[src/rtl/pir_pkg.sv]
// -----------------------------------------------------------------------------
// pir_pkg
// Shared definitions for the PIR sensor emulator:
//   - one-hot channel state encoding (4 bits)
//   - default timing constants
//   - channel count
// -----------------------------------------------------------------------------
package pir_pkg;

   localparam int NUM_CH = 3;

   localparam int PIR_WARMUP_DEFAULT   = 200;
   localparam int PIR_DEBOUNCE_DEFAULT = 3;
   localparam int PIR_HOLD_DEFAULT     = 50;
   localparam int PIR_BLOCK_DEFAULT    = 20;

   // One-hot channel states; the output is taken straight from the HOLD bit.
   localparam logic [3:0] ST_IDLE   = 4'b0001;
   localparam logic [3:0] ST_DETECT = 4'b0010;
   localparam logic [3:0] ST_HOLD   = 4'b0100;
   localparam logic [3:0] ST_BLOCK  = 4'b1000;
   localparam int         HOLD_BIT  = 2;

endpackage

[src/rtl/pir_channel.sv]
// -----------------------------------------------------------------------------
// pir_channel
// One emulated PIR channel: IDLE -> DETECT (debounce) -> HOLD (output high)
// -> BLOCK (lockout) -> IDLE.
// Ports:
//   clk          system clock, rising edge
//   rst          asynchronous active-high reset
//   enable       warm-up complete; while low the channel is forced to IDLE
//   motion_in    raw motion stimulus for this channel
//   retrigger_en motion during HOLD restarts the hold when high
//   sensor_out   emulated sensor output (high exactly in HOLD)
// -----------------------------------------------------------------------------
module pir_channel
   import pir_pkg::*;
#(
   parameter int DEBOUNCE_CYCLES = PIR_DEBOUNCE_DEFAULT,
   parameter int HOLD_CYCLES     = PIR_HOLD_DEFAULT,
   parameter int BLOCK_CYCLES    = PIR_BLOCK_DEFAULT
) (
   input  logic clk,
   input  logic rst,
   input  logic enable,
   input  logic motion_in,
   input  logic retrigger_en,
   output logic sensor_out
);

   localparam int DW = $clog2(DEBOUNCE_CYCLES + 1);
   localparam int HW = $clog2(HOLD_CYCLES + 1);
   localparam int BW = $clog2(BLOCK_CYCLES + 1);

   // Terminal values: the state is left on the edge where the counter sits at
   // N-1, so each phase lasts exactly N cycles and the counters never wrap.
   localparam logic [DW-1:0] DEB_LAST   = DW'(DEBOUNCE_CYCLES - 1);
   localparam logic [HW-1:0] HOLD_LAST  = HW'(HOLD_CYCLES - 1);
   localparam logic [BW-1:0] BLOCK_LAST = BW'(BLOCK_CYCLES - 1);

   logic [3:0]    state;
   logic [DW-1:0] deb_cnt;
   logic [HW-1:0] hold_cnt;
   logic [BW-1:0] block_cnt;

   always_ff @(posedge clk or posedge rst) begin
      if (rst) begin
         state     <= ST_IDLE;
         deb_cnt   <= '0;
         hold_cnt  <= '0;
         block_cnt <= '0;
      end else if (!enable) begin
         state     <= ST_IDLE;
         deb_cnt   <= '0;
         hold_cnt  <= '0;
         block_cnt <= '0;
      end else begin
         case (state)
            ST_IDLE: begin
               deb_cnt   <= '0;
               hold_cnt  <= '0;
               block_cnt <= '0;
               if (motion_in) begin
                  if (DEBOUNCE_CYCLES == 1) begin
                     state <= ST_HOLD;
                  end else begin
                     state   <= ST_DETECT;
                     deb_cnt <= DW'(1);
                  end
               end
            end
            ST_DETECT: begin
               if (!motion_in) begin
                  state   <= ST_IDLE;
                  deb_cnt <= '0;
               end else if (deb_cnt == DEB_LAST) begin
                  state    <= ST_HOLD;
                  deb_cnt  <= '0;
                  hold_cnt <= '0;
               end else begin
                  deb_cnt <= deb_cnt + 1'b1;
               end
            end
            ST_HOLD: begin
               // Retrigger wins over expiry in the same cycle.
               if (retrigger_en && motion_in) begin
                  hold_cnt <= '0;
               end else if (hold_cnt == HOLD_LAST) begin
                  state     <= ST_BLOCK;
                  hold_cnt  <= '0;
                  block_cnt <= '0;
               end else begin
                  hold_cnt <= hold_cnt + 1'b1;
               end
            end
            ST_BLOCK: begin
               // Motion is ignored here; debounce only starts back in IDLE.
               if (block_cnt == BLOCK_LAST) begin
                  state     <= ST_IDLE;
                  block_cnt <= '0;
               end else begin
                  block_cnt <= block_cnt + 1'b1;
               end
            end
            default: begin
               state     <= ST_IDLE;
               deb_cnt   <= '0;
               hold_cnt  <= '0;
               block_cnt <= '0;
            end
         endcase
      end
   end

   // Taken directly from a state flop, so the output cannot glitch.
   assign sensor_out = state[HOLD_BIT];

endmodule

[config.mk]
export PLATFORM = asap7
export DESIGN_NAME = pir_channel
export DESIGN_NICKNAME = d
export VERILOG_FILES = /design/src/rtl/pir_pkg.sv /design/src/rtl/pir_channel.sv
export SDC_FILE = /design/constraint.sdc
export NUM_CORES = 1
export LEC_CHECK = 0
export BUFFER_PORTS_ARGS = -buffer_cell BUFx2_ASAP7_75t_R
export CELL_PAD_IN_SITES_DETAIL_PLACEMENT = 1
export CELL_PAD_IN_SITES_GLOBAL_PLACEMENT = 2
export CORE_MARGIN = 1
export CORE_UTILIZATION = 43
export CORNER = BC
export DETAILED_ROUTE_END_ITERATION = 6
export PLACE_DENSITY = 0.95
export SLEW_MARGIN = 10
export SYNTH_ARGS = -nofsm -noshare
export SYNTH_HDL_FRONTEND = slang
export SYNTH_SLANG_ARGS = --single-unit
[constraint.sdc]
# times in ps, capacitances in fF
create_clock -name clk -period 311 [get_ports clk]
set_input_delay 62.2 -clock clk [delete_from_list [all_inputs] [get_ports clk]]
set_output_delay 62.2 -clock clk [all_outputs]
set_load 1 [all_outputs]
==> results of run 1 <==
## worst max path at each step
| stage | to | cells past startpoint |
|---|---|---|
| 6_report | sensor_out | 2 |
| 5_1_grt | sensor_out | 2 |
| 4_1_cts | sensor_out | 2 |
| 3_5_place_dp | hold_cnt[1] | 6 |
| 3_3_place_gp | hold_cnt[1] | 6 |
| 2_1_floorplan | hold_cnt[1] | 5 |
## power groups by stage
stage,Sequential (mW),Combinational [mW],Clock (mW)
final,0.0500,0.0115,0.0428
after CTS,0.0500,0.0115,0.0436
after floorplan,0.0514,0.00883,0
after global placement,0.0515,0.0113,0
after detailed placement,0.0516,0.0115,0
after global routing,0.0501,0.0123,0.0461
## cell usage in the layout, fill, tap and decap left out, types with 2 or more instances in the layout
master,n
OR3x1,7
AO221x1,2
TIEHIx1,17
AND5x1,2
AO21x1,14
OR5x1,2
NOR2x1,5
AND4x1,5
AND3x1,6
BUFx2,9
DFFASRHQNx1,17
AND2x2,7
OA21x2,7
OR2x2,3
INVx1,24
## metal layers
metal / wire, um / vias up / GRT usage (%)
M2: 97 / 593 / 11.7
M1: - / 417 / -
M5: 7 / 0 / 2.11
M3: 152 / 34 / 13.6
M4: 13 / 10 / 1.75
M6: 0 / 0 / 0
M7: 0 / - / 0
## worst max-delay path, stage by stage, from the launching register on
cell	delay [ps]
DFFASRHQNx1	52
INVx1	18
BUFx2	17
## state kept, by name (all words and copies together) (netlist names)
| name | count |
|---|---|
| hold_cnt | 6 |
| block_cnt | 5 |
| state | 4 |
| deb_cnt | 2 |
## cells by family (layout without fill, tap and decap cells)
family                 Yosys count  after routing
AOI/OAI and AO/OA               28             28
buffers and inverters           24             33
DFF                             17             17
other                            1             17
and+or+nand+nor                 41             41
## through the flow
| stage | worst slack (ps) | power, mW | util, % | hold WS (ps) | area [um2] |
|---|---|---|---|---|---|
| detailed placement | 113 | 0.0630 | 51.6 | 38.3 | 16.7 |
| floorplan | 135 | 0.0602 | - | 36.9 | 15.1 |
| CTS | 127 | 0.105 | 52.5 | 38.5 | 17.0 |
| global route | 124 | 0.108 | 52.5 | 39.8 | 17.0 |
| global placement | 114 | 0.0628 | 51.6 | 38.1 | 16.7 |
| finish | 129 | 0.104 | 52.5 | 38.3 | 17.0 |
## layout make-up
cell class | instances | area [um2] | share of cell area [%]
tie cells | 17 | 0.744 | 4.37
repair buffers | 5 | 0.365 | 2.14
clock buffers | 4 | 0.292 | 1.71
multi-input cells | 69 | 6.91 | 40.6
inverters | 24 | 1.05 | 6.16
well taps | 42 | 1.22 | 7.19
flip-flops and latches | 17 | 6.44 | 37.8
==> key figures, run 1 <==
Run status
  – Outcome: completed

Critical path
  – Worst Setup SP: state[2]
  – RR Endpoint: block_cnt[3]
  – Crit end category: primary output
  – Kind of critical path: reg2out
  – CP required: 249 ps
  – Crit Path Max Fanout: 4
  – Setup crit start kind: register
  – Critical Path AT: 120 ps
  – FF-to-FF path depth: 5
  – Worst reg2reg path startpoint: hold_cnt[2]
  – R2R setup slack: 130 ps

Synthesis
  – Adder-cell share of the synthesized area: 0%
  – Most common cell in the synthesized netlist: INVx1
  – Complex-gate fraction of the synthesized area: 19.9%
  – Main combinational cell family by area after synthesis: simple AND/OR/NAND/NOR gates
  – Register bit total from synthesis: 17
  – Synth unique cells: 23
  – Top cells by count, synth: INVx1, DFFASRHQNx1, AO21x1
  – Post-synth ARST share: 100%
  – Avg Inst Size Synth: 0.130 um2
  – Simple-gate area share of the yosys netlist: 28.0%
  – Post-synthesis cell count: 111
  – YS warnings: 1
  – Xor-xnor portion of the synthesized cell area: 0%
  – Sequential area share after synthesis: 44.6%
  – Cell area after synthesis: 14.4 um2
  – Prevailing post-synth register cell: DFFASRHQNx1
  – Top cells by area, synth: DFFASRHQNx1, AO21x1, INVx1, OA21x2, AND2x2
  – Synth top area share: 44.6%
  – Cell taking the most area after synthesis: DFFASRHQNx1

Clock tree
  – Num CTS Buffers: 3
  – Post-CTS Setup Bufs: 0
  – CTS tree: built
  – Clock Tree Buf Depth: 2
  – Post-cts resize count: 0
  – CTS root buffer: BUFx2
  – CTS Hold Bufs: 0
  – Clock slew seen by the registers of the worst setup and hold paths: 21 ps
  – H-tree depth: 1
  – Clk sinks: 17
  – Worst-Skew Late Latency: 33 ps

Layout
  – Fill cells: 245
  – Diode count: 0
  – Share of cells above drive strength 1: 22.1%
  – Area delta synth->final: 17.9%
  – Final non-filler cell total: 178
  – Number of nets in the layout: 142

Floorplanning
  – DIE WIDTH: 7.80 um
  – Site Rows: 21
  – Core area: 32.5 um2
  – Initial Utilization: 44.5%
  – Die Y: 7.80 um
  – Ports: 6
  – Die area: 60.8 um2

Pwr
  – Leak: 8.45 nW
  – Pint: 0.0699 mW
  – Switching Fraction: 33.0%
  – Sw power: 0.0344 mW
  – PD cells: 6130 nW/um2
  – Combinational power share: 11.0%
  – Flop pwr share: 47.9%
  – Peak VDD IR: 0.00251 V
  – Clock Power Share: 41.0%

Timing
  – Final setup fails: 0
  – Period utilisation layout: 58.6%
  – RSZ-0062 raised after global routing: false
  – Hold Vio Cnt, Final: 0
  – Setup TNS Final: 0 ps
  – Slew margin rel.: 66.3%
  – Worst-Margin Slew: 108 ps
  – FMAX: 5.49 GHz
  – Setup Skew: 2.48 ps
  – Min Tclk post-route: 182 ps
  – Count of pins over their slew limit: 0

Hold path
  – Hold Path Stages: 1
  – Hold Path Origin: block_cnt[4]
  – Worst hold-check path type: reg2reg
  – Hold Path End: block_cnt[4]

Place
  – GP Congestion: 0.486
  – Port Buf Inserts: 5
  – DP Wirelength: 211 um
  – DP Cell Count: 174

Routing
  – DR WL/cell: 1.52 um
  – Drt initial violations: 26
  – DRT antenna net count: 0
  – Post-DR vias/cell: 5.92
  – Initial DRT Pass Iterations: 2
  – Final wirelength: 270 um
  – Drc violations: 0
  – Vias: 1054

Global route
  – First-pass GRT wire length: 449 um
  – Number of global-route vias before repair: 1023
  – Total gr overflow: 0
  – All-layer global routing usage: 6.02%
  – Largest net degree at the start of global routing: 18

Job
  – Max_cap viols: 0
Note: power is estimated with default switching activity, not from simulation.
==> run 2: changes to the inputs <==
- CORE_UTILIZATION: 43 -> 40
- PLACE_DENSITY: 0.95 -> 0.91
- clock period: 311 -> 170 ps (I/O delays scaled with it)
==> run 2 against run 1 <==
Against the previous run:
- sequential cell count did not move
- die area rose by 5.6%
- power rose by 120%
- critical path depth rose by 3
- sequential power rose by 82%
- combinational power rose by 110%
- highest routed layer unchanged
- core utilization rose by 3.5 points
- clock skew rose by 0.37 ps
==> key figures, run 2 (same netlist as run 1, synthesis figures left out) <==
Global route
  – Number of global-route vias before repair: 1151 (+13%)
  – All-layer global routing usage: 5.98% (-0.031 points)
  – Largest net degree at the start of global routing: 18 (unchanged)
  – Total gr overflow: 0 (unchanged)
  – First-pass GRT wire length: 506 um (+13%)

Clock tree
  – H-tree depth: 1 (unchanged)
  – Worst-Skew Late Latency: 34 ps (about the same)
  – Clock slew seen by the registers of the worst setup and hold paths: 22 ps (about the same)
  – Num CTS Buffers: 3 (unchanged)
  – CTS tree: built
  – Clk sinks: 17 (unchanged)
  – CTS root buffer: BUFx2
  – Clock Tree Buf Depth: 2 (unchanged)

Pwr
  – Leak: 11.1 nW (+31%)
  – PD cells: 12100 nW/um2 (+98%)
  – Combinational power share: 10.4% (-0.6 points)
  – Peak VDD IR: 0.00285 V (+14%)
  – Total design power: 0.228 mW (+120%)
  – Clock Power Share: 49.8% (+8.8 points)
  – Pint: 0.161 mW (+130%)
  – Switching Fraction: 29.4% (-3.6 points)
  – Sw power: 0.0671 mW (+95%)
  – Flop pwr share: 39.8% (-8.1 points)

Place
  – DP Wirelength: 233 um (+10%)
  – Worst slack, placed: 2.34 ps (-110 ps)
  – Area after DPL: 18.1 um2 (+8.2%)
  – Port Buf Inserts: 5 (unchanged)
  – GP Congestion: 0.499 (+2.7%)
  – DP Cell Count: 189 (+8.6%)

Timing
  – Count of pins over their slew limit: 0 (unchanged)
  – Period utilisation layout: 99.0%
  – RSZ-0062 raised after global routing: true
  – Min Tclk post-route: 168 ps
  – Final setup fails: 0 (unchanged)
  – FMAX: 5.94 GHz
  – Hold Vio Cnt, Final: 0 (unchanged)
  – Slew margin rel.: 65.2% (-1.1 points)
  – Worst-Margin Slew: 111 ps (+3.61 ps)
  – Setup Skew: 2.86 ps (+0.374 ps)
  – Final Worst Setup Slack: 1.77 ps (-127 ps)
  – Hold slack final: 15.4 ps (-22.9 ps)
  – Setup TNS Final: 0 ps (unchanged)

Layout
  – Final non-filler cell total: 196 (+10%)
  – Share of cells above drive strength 1: 31.8% (+9.8 points)
  – Fill cells: 257 (+4.9%)
  – Commonest non-fill, non-tap cells in the layout: INVx1, DFFASRHQNx1, TIEHIx1, BUFx3, AO21x1
  – Post-route cell area: 18.8 um2 (+11%)
  – Final Core Density: 55.9% (+3.5 points)
  – Area delta synth->final: 30.4%
  – Number of nets in the layout: 160 (+13%)
  – Diode count: 0 (unchanged)
  – Largest reg by FF count: hold_cnt
  – Most common cell after layout, fill and taps aside: INVx1
  – Max reg flops: 6 (unchanged)
  – Largest registers: hold_cnt: 6 flops, block_cnt: 5 flops, state: 4 flops

Routing
  – Initial DRT Pass Iterations: 2 (unchanged)
  – Final wirelength: 301 um (+11%)
  – Post-DR vias/cell: 5.85 (-1.3%)
  – Vias: 1146 (+8.7%)
  – Drc violations: 0 (unchanged)
  – Drt initial violations: 30 (+15%)
  – DR WL/cell: 1.54 um (+1.2%)
  – DRT antenna net count: 0 (unchanged)

Job
  – Max_cap viols: 0 (unchanged)

Critical path
  – Kind of critical path: reg2reg
  – Worst Setup SP: state[0]
  – Crit Path Max Fanout: 4 (unchanged)
  – Setup crit start kind: register
  – CP cell instances: INVx1 > OR5x1 > NOR2x1 > AND3x1 > AO21x1
  – CP max stage cell: DFFASRHQNx1
  – Crit-path max cell delay: 52 ps (about the same)
  – Worst reg2reg path startpoint: state[0]
  – Crit end category: register
  – CP required: 191 ps (-57 ps)
  – Critical Path AT: 190 ps (+70 ps)

Floorplanning
  – Die Y: 8.01 um (+2.7%)
  – Initial Utilization: 42.9% (-1.6 points)
  – Site Rows: 21 (unchanged)
  – Die area: 64.2 um2 (+5.6%)
  – Core area: 33.7 um2 (+3.8%)
  – Ports: 6 (unchanged)
  – DIE WIDTH: 8.01 um (+2.7%)

Run status
  – Outcome: completed

Hold path
  – Worst hold-check path type: in2reg
  – Hold Path Origin: motion_in
run 2: cell types whose count changed in the layout (fill, tap and decap cells not counted):
| cell | delta |
|---|---|
| BUFx12 | +1 |
| BUFx3 | +17 |
| BUFx2 | -1 |
| AO21x2 | +1 |
| AO21x1 | -1 |
| BUFx6f | +1 |
run 2: power by group through the flow:
stage	clock network (mW)	logic [mW]	registers [mW]
5_1_grt	0.119	0.0254	0.0911
6_report	0.114	0.0238	0.0910
3_3_place_gp	0	0.0219	0.0939
2_1_floorplan	0	0.0161	0.0940
4_1_cts	0.115	0.0225	0.0910
3_5_place_dp	0	0.0225	0.0939
run 2: worst max-delay path, delay by kind of cell (launching register included):
family	cells	cell delay, ps
AO/OA/AOI/OAI	1	12
flip-flops	1	52
AND/OR/NAND/NOR	3	79
buffers and inverters	1	12
run 2: area by class of cell:
type                    instances  area (um2)  share of cell area [%]
inverters                      24        1.05                    5.57
multi-input cells              69        6.93                    36.8
flip-flops and latches         17        6.44                    34.2
well taps                      42        1.22                    6.50
clock buffers                   4       0.452                    2.40
tie cells                      17       0.744                    3.95
repair buffers                 23        2.00                    10.6
run 2: path summary, 6_finish.rpt:
check / depth (start not counted) / slack, ps / endpoint
setup / recovery: 5 / 2 / block_cnt[2]
hold reg to reg: 1 / 39 / block_cnt[4]
max in group asynchronous: 2 / 103 / state[0]
min in group asynchronous: 2 / 23 / block_cnt[3]
setup reg to reg: 5 / 2 / block_cnt[2]
hold / removal: 2 / 15 / state[1]
run 2: metal layers:
| metal | track usage (%) | up-vias | part of all wire, % | wire [um] |
|---|---|---|---|---|
| M6 | 0 | 0 | 0 | 0 |
| M4 | 1.38 | 9 | 3.7 | 11 |
| M3 | 13.5 | 34 | 54 | 164 |
| M7 | 0 | - | 0 | 0 |
| M2 | 12.5 | 650 | 40 | 119 |
| M5 | 1.51 | 0 | 1.7 | 5 |
| M1 | - | 453 | - | - |
run 2: repair_timing:
action	4_1_cts	5_1_grt
endpoints found under the setup margin	0	8
gates resized for setup	0	1
hold buffers	0	0
hold endpoints to repair	0	0
setup buffers	0	3
